File: config.mk
export PLATFORM = ihp-sg13g2
export DESIGN_NAME = dmem_access_unit
export DESIGN_NICKNAME = d
export VERILOG_FILES = /design/src/rtl/dmem_access_unit_pkg.sv /design/src/rtl/dmem_access_unit_lane_fmt.sv /design/src/rtl/dmem_access_unit.sv
export SDC_FILE = /design/constraint.sdc
export NUM_CORES = 1
export LEC_CHECK = 0
export ABC_AREA = 1
export BUFFER_PORTS_ARGS = -buffer_cell sg13g2_buf_2
export CAP_MARGIN = 20
export CELL_PAD_IN_SITES_DETAIL_PLACEMENT = 0
export CELL_PAD_IN_SITES_GLOBAL_PLACEMENT = 2
export CORE_UTILIZATION = 33
export DETAILED_ROUTE_END_ITERATION = 16
export PLACE_DENSITY_LB_ADDON = 0.1
export SLEW_MARGIN = 20
export SYNTH_ARGS = -nofsm -noshare
export SYNTH_HDL_FRONTEND = slang
export SYNTH_SLANG_ARGS = --single-unit
File: constraint.sdc
create_clock -name clk -period 1.4 [get_ports clk]
set_clock_uncertainty 0.15 [all_clocks]
set_input_delay 0.14 -clock clk [delete_from_list [all_inputs] [get_ports clk]]
set_output_delay 0.14 -clock clk [all_outputs]
set_load 0.02 [all_outputs]
File: src/rtl/dmem_access_unit_pkg.sv
// Shared definitions for the data-memory access unit.
//   memaccess_t  : M-stage memory access kind
//   dmem_state_t : access FSM state encoding
//   F3_*         : load/store size/sign encodings carried in funct3
//   access_legal : size/alignment legality of an access
package dmem_access_unit_pkg;

  typedef enum logic [1:0] {
    MEM_NONE  = 2'b00,
    MEM_READ  = 2'b01,
    MEM_WRITE = 2'b10
  } memaccess_t;

  typedef logic [1:0] dmem_state_t;

  localparam dmem_state_t IDLE = 2'd0;
  localparam dmem_state_t REQ  = 2'd1;
  localparam dmem_state_t WAIT = 2'd2;
  localparam dmem_state_t DONE = 2'd3;

  localparam logic [2:0] F3_B  = 3'b000;
  localparam logic [2:0] F3_H  = 3'b001;
  localparam logic [2:0] F3_W  = 3'b010;
  localparam logic [2:0] F3_BU = 3'b100;
  localparam logic [2:0] F3_HU = 3'b101;

  // Unsigned sizes only exist for loads; halves need even addresses,
  // words need word-aligned addresses.
  function automatic logic access_legal(input logic [2:0] f3,
                                        input logic [1:0] addr_lo,
                                        input logic       is_write);
    logic ok;
    case (f3)
      F3_B:    ok = 1'b1;
      F3_BU:   ok = !is_write;
      F3_H:    ok = !addr_lo[0];
      F3_HU:   ok = !is_write && !addr_lo[0];
      F3_W:    ok = (addr_lo == 2'b00);
      default: ok = 1'b0;
    endcase
    return ok;
  endfunction

endpackage

File: src/rtl/dmem_access_unit_lane_fmt.sv
// Combinational byte-lane steering for the data-memory access unit.
//   st_funct3/st_addr_lo/st_data : store size, address low bits, LSB-aligned data
//   st_be/st_wdata               : byte enables and lane-replicated store data
//   ld_funct3/ld_addr_lo/ld_word : load size/sign, address low bits, bus read word
//   ld_data                      : lane-selected, sign/zero-extended load result
module dmem_lane_fmt
  import dmem_access_unit_pkg::*;
(
  input  logic [2:0]  st_funct3,
  input  logic [1:0]  st_addr_lo,
  input  logic [31:0] st_data,
  output logic [3:0]  st_be,
  output logic [31:0] st_wdata,
  input  logic [2:0]  ld_funct3,
  input  logic [1:0]  ld_addr_lo,
  input  logic [31:0] ld_word,
  output logic [31:0] ld_data
);

  logic [7:0]  ld_byte;
  logic [15:0] ld_half;

  always_comb begin
    st_be    = 4'b0000;
    st_wdata = st_data;
    case (st_funct3)
      F3_B, F3_BU: begin
        st_be    = 4'b0001 << st_addr_lo;
        st_wdata = {4{st_data[7:0]}};
      end
      F3_H, F3_HU: begin
        st_be    = st_addr_lo[1] ? 4'b1100 : 4'b0011;
        st_wdata = {2{st_data[15:0]}};
      end
      F3_W: begin
        st_be    = 4'b1111;
        st_wdata = st_data;
      end
      default: begin
        st_be    = 4'b0000;
        st_wdata = st_data;
      end
    endcase
  end

  always_comb begin
    case (ld_addr_lo)
      2'd0:    ld_byte = ld_word[7:0];
      2'd1:    ld_byte = ld_word[15:8];
      2'd2:    ld_byte = ld_word[23:16];
      default: ld_byte = ld_word[31:24];
    endcase
    ld_half = ld_addr_lo[1] ? ld_word[31:16] : ld_word[15:0];
    case (ld_funct3)
      F3_B:    ld_data = {{24{ld_byte[7]}}, ld_byte};
      F3_BU:   ld_data = {24'h000000, ld_byte};
      F3_H:    ld_data = {{16{ld_half[15]}}, ld_half};
      F3_HU:   ld_data = {16'h0000, ld_half};
      default: ld_data = ld_word;
    endcase
  end

endmodule

File: src/rtl/dmem_access_unit.sv
// Memory-stage responder: turns M-stage load/store requests into a
// req/gnt/rvalid bus transaction, holding the pipeline while it is in flight.
//   clk, rst_n        : pipeline clock, async active-low reset
//   memaccess_m       : access kind (MEM_READ / MEM_WRITE, else no access)
//   funct3_m          : size/sign (B, H, W, BU, HU)
//   addr_m, wdata_m   : byte address, LSB-aligned store data
//   rdata_m           : extended load result, valid in DONE
//   stall_mem         : freeze F/D/E/M while a transaction is outstanding
//   fault             : misaligned/illegal size (same cycle) or timeout (in DONE)
//   bus_req/we/addr/be/wdata : registered bus request
//   bus_gnt, bus_rvalid, bus_rdata : bus handshake and read data
//
// state | meaning
// IDLE  | evaluate M-stage access; legal access stalls and launches request
// REQ   | bus_req held until bus_gnt
// WAIT  | granted, waiting for bus_rvalid
// DONE  | one unstalled cycle so M retires; timeout fault reported here
module dmem_access_unit
  import dmem_access_unit_pkg::*;
#(
  parameter int unsigned TIMEOUT = 255
) (
  input  logic        clk,
  input  logic        rst_n,
  input  memaccess_t  memaccess_m,
  input  logic [2:0]  funct3_m,
  input  logic [31:0] addr_m,
  input  logic [31:0] wdata_m,
  output logic [31:0] rdata_m,
  output logic        stall_mem,
  output logic        fault,
  output logic        bus_req,
  output logic        bus_we,
  output logic [31:0] bus_addr,
  output logic [3:0]  bus_be,
  output logic [31:0] bus_wdata,
  input  logic        bus_gnt,
  input  logic        bus_rvalid,
  input  logic [31:0] bus_rdata
);

  // The counter never needs to hold TIMEOUT itself: the abort fires on the
  // edge where it would get there.
  localparam int               CNT_W    = (TIMEOUT > 1) ? $clog2(TIMEOUT) : 1;
  localparam logic [CNT_W-1:0] CNT_LAST = CNT_W'(TIMEOUT - 1);
  localparam bit               TMO_EN   = (TIMEOUT != 0);

  dmem_state_t      state;
  logic [CNT_W-1:0] tmo_cnt;
  logic             tmo_fault;
  logic [2:0]       ld_funct3;
  logic [1:0]       ld_addr_lo;

  logic        access;
  logic        is_write;
  logic        legal;
  logic        start;
  logic        tmo_hit;
  logic [3:0]  st_be;
  logic [31:0] st_wdata;
  logic [31:0] ld_data;

  assign access   = (memaccess_m == MEM_READ) || (memaccess_m == MEM_WRITE);
  assign is_write = (memaccess_m == MEM_WRITE);
  assign legal    = access_legal(funct3_m, addr_m[1:0], is_write);
  assign start    = (state == IDLE) && access && legal;
  assign tmo_hit  = TMO_EN && (tmo_cnt == CNT_LAST);

  assign stall_mem = start || (state == REQ) || (state == WAIT);
  assign fault     = ((state == IDLE) && access && !legal) ||
                     ((state == DONE) && tmo_fault);

  dmem_lane_fmt u_lane_fmt (
    .st_funct3  (funct3_m),
    .st_addr_lo (addr_m[1:0]),
    .st_data    (wdata_m),
    .st_be      (st_be),
    .st_wdata   (st_wdata),
    .ld_funct3  (ld_funct3),
    .ld_addr_lo (ld_addr_lo),
    .ld_word    (bus_rdata),
    .ld_data    (ld_data)
  );

  always_ff @(posedge clk or negedge rst_n) begin
    if (!rst_n) begin
      state      <= IDLE;
      tmo_cnt    <= '0;
      tmo_fault  <= 1'b0;
      ld_funct3  <= 3'b000;
      ld_addr_lo <= 2'b00;
      rdata_m    <= 32'h0;
      bus_req    <= 1'b0;
      bus_we     <= 1'b0;
      bus_addr   <= 32'h0;
      bus_be     <= 4'b0000;
      bus_wdata  <= 32'h0;
    end else begin
      case (state)
        IDLE: begin
          if (start) begin
            state      <= REQ;
            tmo_cnt    <= '0;
            bus_req    <= 1'b1;
            bus_we     <= is_write;
            bus_addr   <= {addr_m[31:2], 2'b00};
            bus_be     <= st_be;
            bus_wdata  <= st_wdata;
            ld_funct3  <= funct3_m;
            ld_addr_lo <= addr_m[1:0];
          end
        end
        REQ: begin
          if (tmo_hit) begin
            state     <= DONE;
            bus_req   <= 1'b0;
            rdata_m   <= 32'h0;
            tmo_fault <= 1'b1;
          end else begin
            if (bus_gnt) begin
              state   <= WAIT;
              bus_req <= 1'b0;
            end
            if (TMO_EN) tmo_cnt <= tmo_cnt + CNT_W'(1);
          end
        end
        WAIT: begin
          if (tmo_hit) begin
            state     <= DONE;
            rdata_m   <= 32'h0;
            tmo_fault <= 1'b1;
          end else if (bus_rvalid) begin
            state   <= DONE;
            rdata_m <= bus_we ? 32'h0 : ld_data;
          end else if (TMO_EN) begin
            tmo_cnt <= tmo_cnt + CNT_W'(1);
          end
        end
        default: begin
          state     <= IDLE;
          tmo_fault <= 1'b0;
        end
      endcase
    end
  end

endmodule

# Word level (Yosys, flattened, before mapping)
# Cells that the tools add are included.
[classes]
n_bitwise = 1
n_lt_le_gt_ge = 0
n_reduce_logical = 29
muxes = 29
add_sub_neg = 1
shifts = 1
eq_ne = 23
n_mul = 0
div_mod_pow = 0
[ops]
columns = ["operator", "count"]
rows = [
  ["$mux W32", 4],
  ["$pmux W32 S2", 2],
  ["$pmux W32 S4", 1],
  ["$pmux W8 S3", 2],
  ["$mux W8", 4],
  ["$mux W16", 1],
  ["$eq A3 B3 Y1 const B", 4],
  ["$pmux W4 S3", 1],
  ["$mux W2", 5],
  ["$ne A2 B2 Y1 const B", 5],
  ["$reduce_and A3 Y1", 3],
  ["$add A8 B1 Y8 const B", 1],
  ["$eq A2 B2 Y1 const B", 4],
  ["$eq A8 B8 Y1 const B", 1],
  ["$eq A2 B1 Y1 const B", 3],
  ["$eq A3 B1 Y1 const B", 2],
  ["$logic_not A2 Y1", 3],
  ["$logic_not A3 Y1", 2],
  ["$ne A3 B3 Y1 const B", 2],
  ["$pmux W2 S3", 1],
  ["$reduce_or A2 Y1", 3],
  ["$logic_and A1 B1 Y1", 5],
  ["$pmux W1 S5", 1],
  ["$reduce_and A5 Y1", 1],
  ["other kinds (12)", 23],
]
[word_totals]
regBits = 116
mem_bits_rw = 0
output_inout_bits = 104
word_cells = 95
inputBits = 105
latch_bits = 0
mem_bits_ro = 0
memories = 0

# Depth between registers and ports, before layout
# Gate-level depths: netlist of run 1.
[logic_depth]
word_depth = 7
depth_mapped = 11
mapped_depth_nobuf = 9

# Hierarchy
# A second synthesis of run 1 with hierarchy kept.
[hier_totals]
cells_unflattened = 656
area_unflattened_um2 = 11152.8
[by_module_without_submodules]
columns = ["module", "cells_each", "area_each_um2", "seq_area_each_um2", "instances"]
rows = [
  ["dmem_access_unit", 419, 9030.3, 5682.7, 1],
  ["dmem_lane_fmt", 237, 2122.5, 0.0, 1],
]

# Least setup slack after synthesis of run 1
# No wires, ideal clock.
[synth_path]
path_type = "reg-to-reg"
start = "reg state[1]"
end = "reg bus_wdata[24]"
synth_period_minus_slack_ns = 1.095
path_slack_ns = 0.305
path_stages_with_launch = 9
required_time_ns = 1.121
arrival_time_ns = 0.816
n_path_buf = 3
setup_ns = 0.129
cell_sequence = "dfrbpq_1 inv_1 nand2_1 a21oi_2 nand2_1 buf_4 buf_8 buf_4 o21ai_1"
[synth_between]
elab_chain_cells = 4
[synth_rtl]
columns = ["element", "line", "text"]
rows = [
  ["start, declared", "dmem_access_unit.sv:48", "dmem_state_t state;"],
  ["start signal, assigned", "dmem_access_unit.sv:87", "state <= IDLE;"],
  ["start signal, assigned", "dmem_access_unit.sv:102", "state <= REQ;"],
  ["start signal, assigned", "dmem_access_unit.sv:115", "state <= DONE;"],
  ["$logic_not A2 Y1 *", "dmem_access_unit.sv:66, dmem_access_unit.sv:99", ""],
  ["$logic_and A1 B1 Y1 (2 in a row)", "dmem_access_unit.sv:66", "assign start = (state == IDLE) && access && legal;"],
  ["$reduce_and A2 Y1 (no line) *", "-", ""],
  ["end signal, assigned", "dmem_access_unit.sv:108", "bus_wdata <= st_wdata;"],
  ["end, declared", "dmem_access_unit.sv:36", "output logic [31:0] bus_wdata,"],
]
# Every way passes the cells marked *; elsewhere a longest branch is shown, timed or not.
# A chain may end at the register's enable or synchronous reset.

# Worst setup path in the final report of run 1
[layout_path]
start = "reg state[1]"
end = "out stall_mem"
[layout_between]
elab_chain_cells = 5
elab_cells_between_ends = 7
cone_classes = "eq/ne (2); reduce/logical (5)"
[layout_rtl]
columns = ["element", "line", "text"]
rows = [
  ["$logic_not A2 Y1", "dmem_access_unit.sv:66", ""],
  ["$logic_and A1 B1 Y1 (2 in a row)", "dmem_access_unit.sv:66", ""],
  ["$logic_or A1 B1 Y1", "dmem_access_unit.sv:69", "assign stall_mem = start || (state == REQ) || (state == WAIT);"],
  ["$logic_or A1 B1 Y1 *", "dmem_access_unit.sv:69", ""],
  ["end, declared", "dmem_access_unit.sv:30", "output logic stall_mem,"],
]
# Marks and branches as above.

==> results.txt, run 1 <==
status: finished, violations left
failing checks: hold timing, fanout limit
CTS max path bufs: 3
share of the synthesized area in the top cell type: 0.531
Worst setup SP type: register
vias per inst: 5.26
Period minus WS final: 1390 ps
Avg WL per Cell: 26.5 microns
max_cap viols: 0
Antenna Cells: 0
final WL: 29.6 mm
number of fill cells in the layout: 1,816
slowest cell delay on critical path: 180 ps
Max FO, Critical Path: 4
Synth Instances: 667
#FFs+latches synth: 116
area leader, netlist: dfrbpq_1
Clock Latency Late Sink: 360 ps
NetSw: 4.62 mW
Port-buffer cells: 206
Most used DFF post-synth: dfrbpq_1
Leakage: 1100 nW
Initial Util: 0.335
Sequential Power Share: 0.424
Syn. warnings: 1
fin cells: 1,119
residual DRC count: 0
Hold Vio Cnt, Final: 1
WHS Path Cells: 5
cell family with most CP delay: simple AND/OR/NAND/NOR gates
Crit path depth: 8
Antenna Violating Nets Remaining: 0
FF-to-FF path depth: 10
Sw Ratio: 0.277
H-tree depth: 5
total power: 16.7 mW
Yosys cell types: 28
clk slew on worst S/H paths: 20 ps
clock tree root buffer cell: buf_8
max-fanout violation count: 1
number of global-route vias before repair: 6,344
crit path buf inv count: 3
initial antenna violation count: 0
TritonRoute pass-1 iters: 4
area grow syn2layout: 55.6%
RSZ-0062 raised after global routing: true
CP arrival: 1100 ps
internal power: 12.1 mW
dpl hpwl: 22.5 mm
synth top area cells: dfrbpq_1 (53%), nand2_1 (16%), mux2_1 (6.8%), o21ai_1 (4.4%), nand3_1 (3.2%)
Logic pwr share: 0.290
Setup violations, final: 0
crit share post-route: 0.994
DRT iter0 DRCs: 229
Max Fclk: 719 MHz
Crit-path slowest cell: dfrbpq_2
GRT Total Usage: 0.0845
Inst Count DP: 923
overall die height: 215 microns
die area: 0.0462 sq mm
fin area: 0.0167 sq mm
Final GP Congestion: 0.582
Core Util, Final: 0.522
Tightest Pin Transition: 227 ps
GRT overflow: 0
Commonest cells post-synth: nand2_1 (236), dfrbpq_1 (116), o21ai_1 (52)
layout cell share with drive strength beyond 1: 0.294
Core Region: 0.0319 sq mm
CP cell instances: inv_2, nand2_2, a21oi_2, nand2_2, buf_8, nand2_2, and2_2, buf_8
CTS tree: built
CTS buffer count: 49
Max Slew Vio Count: 0
CP endpoint kind: output pin
clock share of power: 0.286
P per Cell Area: 1000 mW/mm^2
placed cell area: 0.0129 sq mm
Syn Std Cell Area: 0.0107 sq mm
Rel. slew slack: 0.909
Vias: 5,881
maximum vdd drop: 15.5 mV
synthesized area per cell: 16.0 sq um
Crit path top cell by count: nand2_2
Row Count: 47
chip width: 215 microns
number of tap cells inserted: 0
fin nets: 1,214
largest net degree at the start of global routing: 17
register area share after synthesis: 0.531
Setup CP Type: register to output pin
Clock Sinks: 116
worst min path class: input port to register
# IOs: 209
first-pass GRT wire length: 44.2 mm
top-count cell post-synth: nand2_1
hold slack: -5.74 ps
Required @ worst endpoint: 1110 ps
[per-stage QoR]
step | setup TNS, ps | setup WS [ps]
finish | 0 | 8.73
global route | -192 | -119
CTS | -66.3 | -50.0
detailed placement | -65.1 | -27.0
global placement | 0 | 31.8
floorplan | 0 | 305
[what timing repair did]
action | in CTS | in global routing
hold buffers | 116 | 1
endpoints found under the hold margin | 108 | 1
setup buffers | 7 | 12
pin swaps | 3 | 4
setup endpoints to repair | 2 | 35
gates resized for setup | 7 | 19
[logic make-up (layout without fill, tap and decap cells)]
group | count (synthesis) | after routing | share of synthesized area
AND/OR/NAND/NOR | 335 | 335 | 0.243
flip-flops | 116 | 116 | 0.531
AO/OA/AOI/OAI | 92 | 92 | 0.0853
buffers and inverters | 82 | 533 | 0.0707
multiplexers | 40 | 40 | 0.0678
other | 1 | 2 | 0.000678
XOR/XNOR | 1 | 1 | 0.00136
[worst reg2reg max path, stage delays in order (launching register included)]
cell	delay (ps)
dfrbpq_2	180
inv_2	30
nand2_2	60
a21oi_2	80
nand2_2	70
buf_1	70
buf_1	90
buf_8	100
buf_2	130
buf_4	110
o21ai_1	100
[area by class of cell]
| cell class | instances | area, sq um | area share |
|---|---|---|---|
| tie cells | 2 | 14.5 | 0.000872 |
| multi-input cells | 468 | 4280 | 0.257 |
| clock buffers | 49 | 1500 | 0.0903 |
| flip-flops and latches | 116 | 5690 | 0.342 |
| clock inverters | 12 | 65.3 | 0.00392 |
| inverters | 45 | 270 | 0.0162 |
| repair buffers | 427 | 4820 | 0.290 |
[power by group through the flow]
| stage | logic, mW | clock network (mW) | registers (mW) |
|---|---|---|---|
| global placement | 4.50 | 0 | 7.11 |
| finish | 4.84 | 4.78 | 7.09 |
| global route | 5.29 | 5.02 | 7.22 |
| detailed placement | 4.54 | 0 | 7.12 |
| floorplan | 1.94 | 0 | 7.72 |
| CTS | 4.84 | 4.84 | 7.10 |
[per-layer routing]
| layer | share of wire | GRT usage | vias to the layer above | routed length (microns) |
|---|---|---|---|---|
| Metal5 | 0 | 0 | - | 0 |
| Metal4 | 0.018 | 0.00363 | 0 | 546 |
| Metal3 | 0.44 | 0.135 | 66 | 13200 |
| Metal2 | 0.54 | 0.207 | 2652 | 15900 |
| Metal1 | - | - | 3163 | - |
[state kept, by name, indices dropped and copies added (netlist names)]
| signal | flops |
|---|---|
| bus_addr | 30 |
| bus_be | 4 |
| bus_req | 1 |
| bus_wdata | 32 |
| bus_we | 1 |
| ld_addr_lo | 2 |
| ld_funct3 | 3 |
| rdata_m | 32 |
| state | 2 |
| tmo_cnt | 8 |
| tmo_fault | 1 |
[final timing paths]
kind                             startpoint       endpoint  slack [ps]
worst max register to register     state[1]  bus_wdata[13]          80
worst min-delay path            funct3_m[1]  bus_wdata[17]          -6
min in group asynchronous             rst_n   bus_addr[17]         360
max in group asynchronous             rst_n  ld_addr_lo[0]         360
worst max-delay path               state[1]      stall_mem           9
worst min register to register  rdata_m[14]    rdata_m[14]         130
[layout by cell type, fill, tap and decap left out, drive strengths merged]
cell type	instances
buf	360
nand2	243
dlygate4sd3	116
dfrbpq	116
inv	57
o21ai	52
mux2	40
nand3	38
nor2	30
a21oi	18
a22oi	13
nand2b	10
a221oi	9
nor3	6
and2	3
nand4	2
nor2b	2
tielo	2
xnor2	1
and3	1
Note: power is estimated with default switching activity, not from simulation.
==> inputs of run 2 (changes only) <==
- CAP_MARGIN: 20 -> unset
- PLACE_DENSITY: unset -> 0.82
- PLACE_DENSITY_LB_ADDON: 0.1 -> unset
==> run 2 against run 1 <==
The flow finishes with violations (fanout limit, setup timing). Critical path depth is the same. Flip-flop and latch count did not move. Sequential share of layout area grew 0.23 points. Cell count unchanged. Maximum frequency down 0.85%. Via count decreased by 0.82%. First-iteration DRC count up 9.6%. Non-clock buffer count stayed put. Critical endpoint unchanged. Largest cell class unchanged.
==> results.txt, run 2 (synthesis gave the netlist of run 1 again) <==
status: finished, violations left
failing checks: fanout limit, setup timing
CTS buffer count: 49 (unchanged)
CP cell instances: inv_4, nand2_2, a21oi_2, nand2_2, buf_8, nand2_2, and2_1, buf_8
overall die height: 215 microns (unchanged)
GRT Total Usage: 0.0817 (-0.00277)
fin cells: 1,119 (unchanged)
biggest regs: bus_wdata: 32 flops, rdata_m: 32 flops, bus_addr: 30 flops
setup_tns: -3.19 ps (-3.19 ps)
residual DRC count: 0 (unchanged)
Max Fclk: 713 MHz (-0.85%)
RR Startpoint: state[1]
FF-to-FF path depth: 11 (+1)
R2R Path End: bus_wdata[17]
worst min path class: input port to register
crit path from: state[1]
largest net degree at the start of global routing: 17 (unchanged)
# IOs: 209 (unchanged)
fin nets: 1,214 (unchanged)
Period minus WS final: 1400 ps (+11.9 ps)
RSZ-0062 raised after global routing: true
CTS tree: built
crit share post-route: 1.00 (+0.00852)
first-pass GRT wire length: 42.9 mm (-3.0%)
Antenna Cells: 0 (unchanged)
most frequent cells in the layout: nand2_1 (231), buf_2 (227), dlygate4sd3_1 (116)
dpl hpwl: 21.6 mm (-3.9%)
PnR worst setup slack: -3.19 ps (-11.9 ps)
Core Util, Final: 0.518 (-0.00381)
Port-buffer cells: 206 (unchanged)
Row Count: 47 (unchanged)
H-tree depth: 5 (unchanged)
DRT iter0 DRCs: 251 (+9.6%)
commonest non-fill, non-tap cell in the layout: nand2_1
Setup violations, final: 1 (+1)
clk slew on worst S/H paths: 20 ps (about the same)
Worst setup SP type: register
CP arrival: 1110 ps (about the same)
internal power: 12.0 mW (-0.40%)
clock share of power: 0.285 (about the same)
chip width: 215 microns (unchanged)
NetSw: 4.51 mW (-2.4%)
Antenna Violating Nets Remaining: 0 (unchanged)
Max FO, Critical Path: 2 (-2)
Leakage: 1100 nW (+0.57%)
TritonRoute pass-1 iters: 4 (unchanged)
area of the multi-input gates: 0.00428 sq mm (-0.13%)
register-to-register setup slack: 100 ps (+20 ps)
Core Region: 0.0319 sq mm (unchanged)
maximum vdd drop: 29.9 mV (+93%)
CTS max path bufs: 3 (unchanged)
Tightest Pin Transition: 215 ps (-11.5 ps)
Required @ worst endpoint: 1110 ps (about the same)
vias per inst: 5.21 (-0.82%)
Crit path depth: 8 (unchanged)
final WL: 28.3 mm (-4.6%)
layout cell share with drive strength beyond 1: 0.282 (-0.0125)
Crit-path slowest cell: dfrbpq_2
Setup CP Type: register to output pin
Clock Latency Late Sink: 360 ps (about the same)
number of tap cells inserted: 0 (unchanged)
Sequential Power Share: 0.428 (+0.004)
number of fill cells in the layout: 1,815 (-0.055%)
Hold Vio Cnt, Final: 0 (-1)
Clock Sinks: 116 (unchanged)
Initial Util: 0.335 (unchanged)
Logic pwr share: 0.286 (-0.004)
Crit path top cell by count: nand2_2
number of global-route vias before repair: 6,286 (-0.91%)
Sw Ratio: 0.273 (-0.00411)
initial antenna violation count: 0 (unchanged)
Place WS: -32.5 ps (-5.50 ps)
Final GP Congestion: 0.579 (-0.46%)
critical path capture point: stall_mem
slowest cell delay on critical path: 190 ps (about the same)
crit path buf inv count: 3 (unchanged)
die area: 0.0462 sq mm (unchanged)
clock tree root buffer cell: buf_8
Max Slew Vio Count: 0 (unchanged)
max_cap viols: 0 (unchanged)
cell family with most CP delay: simple AND/OR/NAND/NOR gates
Vias: 5,833 (-0.82%)
Avg WL per Cell: 25.3 microns (-4.6%)
GRT overflow: 0 (unchanged)
Inst Count DP: 932 (+0.98%)
FF/Latch Area: 0.00569 sq mm (about the same)
area grow syn2layout: 54.5%
Rel. slew slack: 0.914 (+0.00459)
P per Cell Area: 1000 mW/mm^2 (-0.23%)
CP endpoint kind: output pin
max-fanout violation count: 1 (unchanged)
[run 2: power by group through the flow]
stage	Sequential (mW)	Combinational, mW	Clock [mW]
after floorplan	7.72	1.94	0
after global placement	7.14	4.44	0
after detailed placement	7.13	4.47	0
after CTS	7.12	4.75	4.78
after global routing	7.25	5.17	4.97
final	7.09	4.74	4.73
[run 2: worst min-delay path by stage]
stage                           from           end  slack (ps)  cells past startpoint
after floorplan                rst_n  bus_addr[10]          90                      0
after global placement       bus_req       bus_req         130                      2
after detailed placement  rdata_m[6]    rdata_m[6]         130                      2
after CTS                  addr_m[1]     bus_be[0]           4                      4
after global routing       addr_m[1]     bus_be[0]          70                      4
final                      addr_m[1]     bus_be[0]          50                      4
[run 2: tightest hold or removal path, stage by stage]
cell      delay [ps]
buf_2             80
inv_1             70
a221oi_1         120
o21ai_1           80
[run 2: through the flow]
| step | cell area (sq um) | hold WS, ps | power [mW] |
|---|---|---|---|
| 2_1_floorplan | 10700 | 87.0 | 9.66 |
| 3_3_place_gp | 12900 | 128 | 11.6 |
| 3_5_place_dp | 12900 | 129 | 11.6 |
| 4_1_cts | 16500 | 3.62 | 16.7 |
| 5_1_grt | 16500 | 66.1 | 17.4 |
| 6_report | 16500 | 49.8 | 16.6 |
[run 2: final cells by class]
cell class,instances,share of cell area
Sequential cell,116,0.344
Timing Repair Buffer,427,0.285
Multi-Input combinational cell,468,0.259
Clock buffer,49,0.0910
Inverter,45,0.0166
Clock inverter,12,0.00395
Tie cell,2,0.000878
[run 2: what timing repair did]
action / in CTS / in global routing
resized for setup: 8 / 6
setup endpoints to repair: 2 / 33
pin swaps: 3 / 3
hold buffers: 116 / 0
endpoints found under the hold margin: 113 / 0
setup buffers: 8 / 2
[run 2: per-layer routing]
| layer | track usage | vias to the layer above | wire, microns | share of wire |
|---|---|---|---|---|
| Metal1 | - | 3166 | - | - |
| Metal2 | 0.197 | 2579 | 14900 | 0.53 |
| Metal3 | 0.135 | 88 | 12900 | 0.46 |
| Metal4 | 0.000573 | 0 | 493 | 0.017 |
| Metal5 | 0 | - | 0 | 0 |
==> inputs of run 3 (changes only) <==
--- a/constraint.sdc
+++ b/constraint.sdc
@@ -3,3 +3,3 @@
 set_input_delay 0.14 -clock clk [delete_from_list [all_inputs] [get_ports clk]]
 set_output_delay 0.14 -clock clk [all_outputs]
-set_load 0.02 [all_outputs]
+set_load 0.1 [all_outputs]
==> run 3 against run 2 <==
The flow still finishes with violations (fanout limit, setup timing). Core utilization about the same. Sequential share of layout area hardly changed. Sequential power is essentially flat. Clock power is essentially flat. First-iteration DRC count fell by 8.0%. Non-clock buffer count decreased by 11. Combinational power increased by 83%. Cell count decreased by 0.98%. Wire length is essentially flat. Critical endpoint is now fault.
==> results.txt, run 3 (synthesis gave the netlist of run 1 again) <==
die area: 0.0462 sq mm (unchanged)
initial antenna violation count: 0 (unchanged)
clk slew on worst S/H paths: 20 ps (about the same)
Avg WL per Cell: 25.5 microns (+0.93%)
overall die height: 215 microns (unchanged)
biggest regs: bus_wdata: 32 flops, rdata_m: 32 flops, bus_addr: 30 flops
PnR worst setup slack: -35.7 ps (-32.5 ps)
Max FO, Critical Path: 2 (unchanged)
Core Util, Final: 0.518 (about the same)
register-to-register setup slack: 100 ps (about the same)
Max Slew Vio Count: 0 (unchanged)
H-tree depth: 5 (unchanged)
GRT Total Usage: 0.0815 (-0.000148)
Vias: 5,807 (-0.45%)
Place WS: -19.6 ps (+12.9 ps)
Rel. slew slack: 0.904 (-0.00969)
FF-to-FF path depth: 12 (+1)
Row Count: 47 (unchanged)
WHS Path Cells: 5 (+1)
vias per inst: 5.24 (+0.54%)
GRT overflow: 0 (unchanged)
failing checks: fanout limit, setup timing
Tightest Pin Transition: 240 ps (+24.3 ps)
final WL: 28.3 mm (about the same)
CP cell instances: inv_4, nand2_2, a21oi_2, nand3_1, o21ai_1, buf_16
chip width: 215 microns (unchanged)
slowest cell delay on critical path: 190 ps (about the same)
max-fanout violation count: 1 (unchanged)
RR Startpoint: state[0]
# IOs: 209 (unchanged)
max_cap viols: 0 (unchanged)
residual DRC count: 0 (unchanged)
Clock Sinks: 116 (unchanged)
worst hold path endpoint: bus_be[2]
Crit-path slowest cell: dfrbpq_2
CP endpoint kind: output pin
Inst Count DP: 927 (-0.54%)
R2R Path End: rdata_m[26]
first-pass GRT wire length: 42.9 mm (about the same)
Antenna Violating Nets Remaining: 0 (unchanged)
TritonRoute pass-1 iters: 4 (unchanged)
Worst setup SP type: register
area grow syn2layout: 54.5% (about the same)
Setup CP Type: register to output pin
crit path buf inv count: 2 (-1)
status: finished, violations left
CTS tree: built
Max Fclk: 697 MHz (-2.3%)
RSZ-0062 raised after global routing: true
clock tree root buffer cell: buf_8
CTS buffer count: 49 (unchanged)
Period minus WS final: 1440 ps (+32.5 ps)
worst min path class: input port to register
Hold Vio Cnt, Final: 0 (unchanged)
number of global-route vias before repair: 6,331 (+0.72%)
cell family with most CP delay: compound AO/OA/AOI/OAI gates
DRT iter0 DRCs: 231 (-8.0%)
layout cell share with drive strength beyond 1: 0.288 (+0.00640)
P per Cell Area: 1240 mW/mm^2 (+24%)
Final GP Congestion: 0.572 (-1.3%)
Core Region: 0.0319 sq mm (unchanged)
CTS max path bufs: 3 (unchanged)
Setup violations, final: 1 (unchanged)
Initial Util: 0.335 (unchanged)
Required @ worst endpoint: 1110 ps (about the same)
total power: 20.5 mW (+24%)
most frequent cells in the layout: nand2_1 (232), buf_2 (225), dfrbpq_1 (114)
number of tap cells inserted: 0 (unchanged)
min-delay src: funct3_m[0]
crit share post-route: 1.03 (+0.0232)
maximum vdd drop: 31.2 mV (+4.3%)
Leakage: 1110 nW (about the same)
fin nets: 1,203 (-0.91%)
Clock Latency Late Sink: 360 ps (about the same)
dpl hpwl: 21.7 mm (+0.39%)
CP arrival: 1150 ps (+40 ps)
number of fill cells in the layout: 1,810 (-0.28%)
largest net degree at the start of global routing: 17 (unchanged)
FF/Latch Area: 0.00569 sq mm (unchanged)
commonest non-fill, non-tap cell in the layout: nand2_1
fin cells: 1,108 (-0.98%)
Port-buffer cells: 206 (unchanged)
Antenna Cells: 0 (unchanged)
area of the multi-input gates: 0.00428 sq mm (about the same)
[run 3: cell types whose count changed in the layout (fill, tap and decap cells not counted), moves of 2 or more]
| cell | before | now |
|---|---|---|
| buf_4 | 2 | 4 |
| dlygate4sd3_1 | 116 | 112 |
| buf_16 | 16 | 18 |
| buf_2 | 227 | 225 |
| buf_1 | 74 | 63 |
[run 3: worst max-delay path by stage]
| stage | start | end | slack (ps) | depth (start not counted) |
|---|---|---|---|---|
| after floorplan | state[1] | fault | 80 | 2 |
| after detailed placement | addr_m[0] | bus_wdata[31] | -20 | 9 |
| after global routing | state[1] | fault | -130 | 6 |
| final | state[0] | fault | -40 | 6 |
| after global placement | addr_m[0] | bus_wdata[31] | 20 | 9 |
| after CTS | state[1] | fault | -90 | 6 |
[run 3: layer usage]
layer	up-vias	GRT usage	wire [microns]
Metal1	3156	-	-
Metal2	2595	0.191	14400
Metal3	56	0.139	13300
Metal4	0	0.00115	562
Metal5	-	0	0
[run 3: timing repair]
item                                   in CTS  in global routing
hold buffers                              113                  0
setup buffers                               3                  5
endpoints found under the hold margin     109                  0
setup endpoints to repair                   2                 33
gates resized for setup                     8                 11
pin swaps                                   4                  4
[run 3: per-stage QoR]
stage / TNS (ps) / cell area, sq um / hold slack [ps]
4_1_cts: -134 / 16500 / 26.5
5_1_grt: -224 / 16500 / 66.1
3_3_place_gp: 0 / 13000 / 129
2_1_floorplan: 0 / 10700 / 87.0
6_report: -35.7 / 16500 / 44.2
3_5_place_dp: -33.0 / 13000 / 128
[run 3: layout make-up]
class / instances / share of cell area
sequential: 116 / 0.344
timing repair buffer: 416 / 0.284
multi-input combinational: 468 / 0.259
clock buffer: 49 / 0.0910
inverter: 45 / 0.0169
clock inverter: 12 / 0.00395
tie: 2 / 0.000878
[run 3: where the power goes]
part / internal [mW] / total (mW) / switching (mW)
Sequential: 6.53 / 7.09 / 0.559
Combinational: 2.20 / 8.68 / 6.48
Clock: 3.40 / 4.72 / 1.31
[run 3: worst min-delay path: cells and delay by family]
kind            cells  cell delay [ps]
buf+inv             1               90
compound gates      2              130
simple gates        2              170
